File: src/rtl/pipelined_compare_unit.sv
// Pipelined RV32 compare unit: subtract A-B CHUNK bits per stage (LSB first), borrow and zero flag carried forward.
// Latency STAGES cycles, one op/cycle; the whole pipe stalls globally while the output is held unconsumed.
module pipelined_compare_unit #(
  parameter int WIDTH = 32,
  parameter int CHUNK = 8,
  parameter int TAG_W = 5
) (
  input  logic             clk_i,
  input  logic             rst_ni,
  input  logic             flush_i,
  input  logic             in_valid_i,
  output logic             in_ready_o,
  input  logic [2:0]       op_i,
  input  logic [WIDTH-1:0] a_i,
  input  logic [WIDTH-1:0] b_i,
  input  logic [TAG_W-1:0] tag_i,
  output logic             out_valid_o,
  input  logic             out_ready_i,
  output logic             cond_o,
  output logic [WIDTH-1:0] result_o,
  output logic [TAG_W-1:0] tag_o
);

  localparam int STAGES = WIDTH / CHUNK;

  logic advance;

  // Per-stage inputs: element 0 comes from the ports, element s>0 from stage s-1 registers.
  logic             st_vld  [STAGES];
  logic [WIDTH-1:0] st_a    [STAGES];
  logic [WIDTH-1:0] st_b    [STAGES];
  logic             st_cy   [STAGES];
  logic             st_zr   [STAGES];
  logic             st_amsb [STAGES];
  logic             st_bmsb [STAGES];
  logic [2:0]       st_op   [STAGES];
  logic [TAG_W-1:0] st_tag  [STAGES];

  assign advance    = ~out_valid_o | out_ready_i;
  assign in_ready_o = advance;

  assign st_vld[0]  = in_valid_i;
  assign st_a[0]    = a_i;
  assign st_b[0]    = b_i;
  assign st_cy[0]   = 1'b1;
  assign st_zr[0]   = 1'b1;
  assign st_amsb[0] = a_i[WIDTH-1];
  assign st_bmsb[0] = b_i[WIDTH-1];
  assign st_op[0]   = op_i;
  assign st_tag[0]  = tag_i;

  for (genvar s = 0; s < STAGES; s++) begin : g_stage
    logic [CHUNK:0] sum;
    logic           zero;

    assign sum  = {1'b0, st_a[s][CHUNK-1:0]} + {1'b0, ~st_b[s][CHUNK-1:0]}
                + {{CHUNK{1'b0}}, st_cy[s]};
    assign zero = st_zr[s] & (sum[CHUNK-1:0] == '0);

    if (s < STAGES - 1) begin : g_mid
      logic             vld_q, cy_q, zr_q, amsb_q, bmsb_q;
      logic [WIDTH-1:0] a_q, b_q;
      logic [2:0]       op_q;
      logic [TAG_W-1:0] tag_q;

      always_ff @(posedge clk_i) begin
        if (!rst_ni) begin
          vld_q  <= 1'b0;
          cy_q   <= 1'b0;
          zr_q   <= 1'b0;
          amsb_q <= 1'b0;
          bmsb_q <= 1'b0;
          a_q    <= '0;
          b_q    <= '0;
          op_q   <= '0;
          tag_q  <= '0;
        end else begin
          if (flush_i)      vld_q <= 1'b0;
          else if (advance) vld_q <= st_vld[s];
          if (advance) begin
            cy_q   <= sum[CHUNK];
            zr_q   <= zero;
            amsb_q <= st_amsb[s];
            bmsb_q <= st_bmsb[s];
            // Shift so the next unprocessed slice always sits at bit 0.
            a_q    <= st_a[s] >> CHUNK;
            b_q    <= st_b[s] >> CHUNK;
            op_q   <= st_op[s];
            tag_q  <= st_tag[s];
          end
        end
      end

      assign st_vld[s+1]  = vld_q;
      assign st_a[s+1]    = a_q;
      assign st_b[s+1]    = b_q;
      assign st_cy[s+1]   = cy_q;
      assign st_zr[s+1]   = zr_q;
      assign st_amsb[s+1] = amsb_q;
      assign st_bmsb[s+1] = bmsb_q;
      assign st_op[s+1]   = op_q;
      assign st_tag[s+1]  = tag_q;
    end else begin : g_last
      logic             borrow, lt, cond_d;
      logic             out_vld_q, cond_q;
      logic [TAG_W-1:0] tag_q;

      always_comb begin
        borrow = ~sum[CHUNK];
        lt     = (st_amsb[s] != st_bmsb[s]) ? st_amsb[s] : borrow;
        cond_d = 1'b0;
        case (st_op[s])
          3'b000:  cond_d = zero;
          3'b001:  cond_d = ~zero;
          3'b100:  cond_d = lt;
          3'b101:  cond_d = ~lt;
          3'b110:  cond_d = borrow;
          3'b111:  cond_d = ~borrow;
          default: cond_d = 1'b0;
        endcase
      end

      always_ff @(posedge clk_i) begin
        if (!rst_ni) begin
          out_vld_q <= 1'b0;
          cond_q    <= 1'b0;
          tag_q     <= '0;
        end else begin
          if (flush_i)      out_vld_q <= 1'b0;
          else if (advance) out_vld_q <= st_vld[s];
          if (advance) begin
            cond_q <= cond_d;
            tag_q  <= st_tag[s];
          end
        end
      end

      assign out_valid_o = out_vld_q;
      assign cond_o      = cond_q;
      assign result_o    = {{(WIDTH-1){1'b0}}, cond_q};
      assign tag_o       = tag_q;
    end
  end

endmodule

File: config.mk
export PLATFORM = asap7
export DESIGN_NAME = pipelined_compare_unit
export DESIGN_NICKNAME = d
export VERILOG_FILES = /design/src/rtl/pipelined_compare_unit.sv
export SDC_FILE = /design/constraint.sdc
export NUM_CORES = 1
export LEC_CHECK = 0
export ABC_AREA = 1
export BUFFER_PORTS_ARGS = -buffer_cell BUFx2_ASAP7_75t_R
export CORE_MARGIN = 1
export CORE_UTILIZATION = 45
export CORNER = TC
export DETAILED_ROUTE_END_ITERATION = 7
export PLACE_DENSITY = 0.77
export SYNTH_ARGS = -nofsm -noshare
export SYNTH_HDL_FRONTEND = slang
export SYNTH_SLANG_ARGS = --single-unit
File: constraint.sdc
# times in ps, capacitances in fF
create_clock -name clk_i -period 1070 [get_ports clk_i]
set_input_delay 214 -clock clk_i [delete_from_list [all_inputs] [get_ports clk_i]]
set_output_delay 214 -clock clk_i [all_outputs]
set_load 2 [all_outputs]
==> results.py <==
metrics = {
    "outcome": {
        "outcome": "finished clean",
    },
    "worst_setup_path": {
        "cpMostUsedCell": "BUFx2",
        "r2r-end": "cond_o$_SDFFE_PN0P_",
        "crit_arrival_ps": 332,
        "cp_num_buf_inv": 2,
        "crit_slowest_cell": "OR2x2",
        "reg2reg_slack_ps": 593,
        "path_delay_family": "buffers and inverters",
        "r2r_cells": 18,
        "cp_cell_sequence": "BUFx2 > OR2x2 > BUFx2",
        "crit_fanout": 27,
        "path_class": "primary input to output port",
        "cp_slowest_stage_delay_ps": 57,
        "worstPathRequired_ps": 856,
        "regToRegStartpoint": "g_stage[2].g_mid.a_q[0]$_SDFFE_PN0P_",
        "endpoint_kind": "output port",
        "cp-start-kind": "primary input",
    },
    "hold_path": {
        "min_to": "g_stage[1].g_mid.b_q[12]$_SDFFE_PN0P_",
        "min_from": "g_stage[1].g_mid.b_q[12]$_SDFFE_PN0P_",
        "hp-class": "flop to flop",
        "hold_depth": 1,
    },
    "clock_network": {
        "insertion_delay_ps": 84,
        "postCtsSetupRepairBufs": 0,
        "cts-root-buf": "BUFx4",
        "clockBufferDepth": 2,
        "cts_buffers": 17,
        "cts_tree": "done",
        "cts_resized": 0,
        "path_clk_slew_ps": 15,
        "cts.sinks": 136,
        "htree_levels": 4,
        "cts_hold_buf": 0,
    },
    "cells_and_area": {
        "drive_gt1_share_pct": 34.6,
        "register_area_um2": 39.7,
        "fill_cells": 1091,
        "nets": 939,
        "fin_cells": 971,
        "multi_input_area_um2": 50.3,
        "syn_to_final_growth_pct": 11.2,
        "final_cell_mix": "DFFHQNx1, INVx1, OA21x2, BUFx2, AOI21x1",
        "num_antenna_cells": 0,
        "final_common_cell": "DFFHQNx1",
    },
    "floorplanning": {
        "dieWidth_um": 17.0,
        "start_util_pct": 45.5,
        "core_um2": 222,
        "ios": 117,
        "num_rows": 55,
        "dieArea_um2": 289,
        "die_h_um": 17.0,
    },
    "grt": {
        "grt_pass1_wl_um": 2650,
        "grt_max_degree": 113,
        "gr-usage-all-layers_pct": 6.91,
        "grt-ovfl-total": 0,
        "grt_pass1_vias": 6195,
    },
    "logic_synthesis": {
        "ys_seq_area_share_pct": 39.2,
        "synthCells": 792,
        "syn-cell-area_um2": 101,
        "yosysWarnings": 1,
        "synth_flop_cell": "DFFHQNx1",
        "syn_avg_cell_area_um2": 0.128,
        "ys_ff_latch": 136,
        "async_reset_ff_share_pct": 0,
        "ys_types": 36,
    },
    "power": {
        "p_int_mw": 0.305,
        "p_leak_nw": 95.7,
        "finalPower_mw": 0.398,
        "max-vdd-ir-drop_uv": 1280,
        "power_frac_seq_pct": 40.7,
        "p_clk_share_pct": 45.9,
        "powerDensity_nw_per_um2": 3540,
        "switching_share_pct": 23.4,
        "p_switching_mw": 0.0929,
        "comb_power_share_pct": 13.4,
    },
    "timing": {
        "finalCritPeriodShare_pct": 51.0,
        "tns_ps": 0,
        "fin_worst_skew_ps": 5.27,
        "hold_viol_final": 0,
        "worst_pin_slew_ps": 277,
        "finalSetupViolations": 0,
        "slew_viol_final": 0,
        "maxSlewHeadroom_pct": 13.3,
        "grt_setup_unrepaired": "no",
        "fmax_mhz": 1830,
        "period_minus_slack_ps": 546,
        "hold_ws_ps": 51.5,
    },
    "detailed_routing": {
        "vias_per_cell": 6.44,
        "drcViolationCount": 0,
        "drt_iter0_drc": 108,
        "wirelength_um": 1560,
        "ant_nets": 0,
        "vias": 6258,
        "wire_per_inst_um": 1.60,
        "first_pass_iters": 4,
    },
    "place": {
        "gp_congestion": 0.542,
        "dp_hpwl_um": 1080,
        "io_buffers": 85,
        "dp_cells": 940,
    },
    "job": {
        "maxCapViolations": 0,
    },
}
## stage by stage
step | area (µm²) | util [%] | setup WS, ps
after floorplan | 102 | - | 521
after global placement | 106 | 47.7 | 459
after detailed placement | 106 | 47.7 | 456
after CTS | 112 | 50.6 | 524
after global routing | 112 | 50.6 | 519
final | 112 | 50.6 | 524
## worst reg2reg max path: cells and delay by family, from the launching register on
kind                       cells  stage delay [ps]
AOI/OAI and AO/OA              8              158
adders and majority gates      2              115
and+or+nand+nor                6               97
DFF                            1               57
buffers and inverters          2               32
## layer usage
metal	track usage, %	up-vias	part of all wire (%)	wire, µm
M1	-	2613	-	-
M2	14.8	3330	39	608
M3	13.2	234	48	740
M4	3.24	81	8.7	135
M5	2.69	0	4.5	70
M6	0	0	0	0
M7	0	-	0	0
## final cells by class
class,instances,area share [%]
timing repair buffer,88,5.75
clock buffer,27,5.41
sequential,136,35.3
inverter,112,4.45
tap,110,2.85
multi-input combinational,463,44.7
tie,31,1.21
clock inverter,4,0.324
## how the worst max path moves through the flow
stage                      startpoint                               endpoint  slack (ps)  cells after the start
after global placement    out_ready_i  g_stage[0].g_mid.b_q[13]$_SDFFE_PN0P_         459                      5
after detailed placement  out_ready_i  g_stage[0].g_mid.a_q[11]$_SDFFE_PN0P_         456                      5
after floorplan           out_ready_i                             in_ready_o         521                      4
final                     out_ready_i                             in_ready_o         524                      3
after CTS                 out_ready_i                             in_ready_o         524                      3
after global routing      out_ready_i                             in_ready_o         519                      3
## logic make-up after synthesis
group,count (synthesis),share of synthesized area [%]
DFF,136,39.2
xor gates and xnor gates,23,3.69
and+or+nand+nor,132,12.1
other,1,0.0433
AOI/OAI and AO/OA,293,31.1
adders and majority gates,15,2.88
buffers and inverters,192,11.0
## power by group through the flow
| stage | sequential, mW | clock (mW) | combinational (mW) |
|---|---|---|---|
| final | 0.162 | 0.182 | 0.0534 |
| after global routing | 0.162 | 0.189 | 0.0565 |
| after CTS | 0.162 | 0.184 | 0.0536 |
| after detailed placement | 0.166 | 0 | 0.0534 |
| after global placement | 0.166 | 0 | 0.0529 |
| after floorplan | 0.165 | 0 | 0.0479 |
## flip-flops by register name (all words and copies together) (netlist names)
| signal | cells |
|---|---|
| g_stage.g_mid.zr_q | 3 |
| g_stage.g_mid.vld_q | 3 |
| tag_o | 5 |
| out_valid_o | 1 |
| g_stage.g_mid.bmsb_q | 3 |
| g_stage.g_mid.cy_q | 3 |
| cond_o | 1 |
| g_stage.g_mid.a_q | 45 |
| g_stage.g_mid.tag_q | 15 |
| g_stage.g_mid.op_q | 9 |
| g_stage.g_mid.b_q | 45 |
| g_stage.g_mid.amsb_q | 3 |
## Yosys cell counts (10+ instances only)
cell      number  area share (%)
AOI21x1       67             7.7
OAI21x1       24             2.8
AO21x1        53             4.6
BUFx2         75             5.4
XOR2x2        11             1.7
DFFHQNx1     136              39
NAND2x1       62             5.4
OA21x2       108              11
NOR2x1        32             2.8
INVx1        110             4.8
AND3x1        10            0.87
FAx1          13             2.6
OA211x2       32             3.7
(Power assumes the default switching activity.)
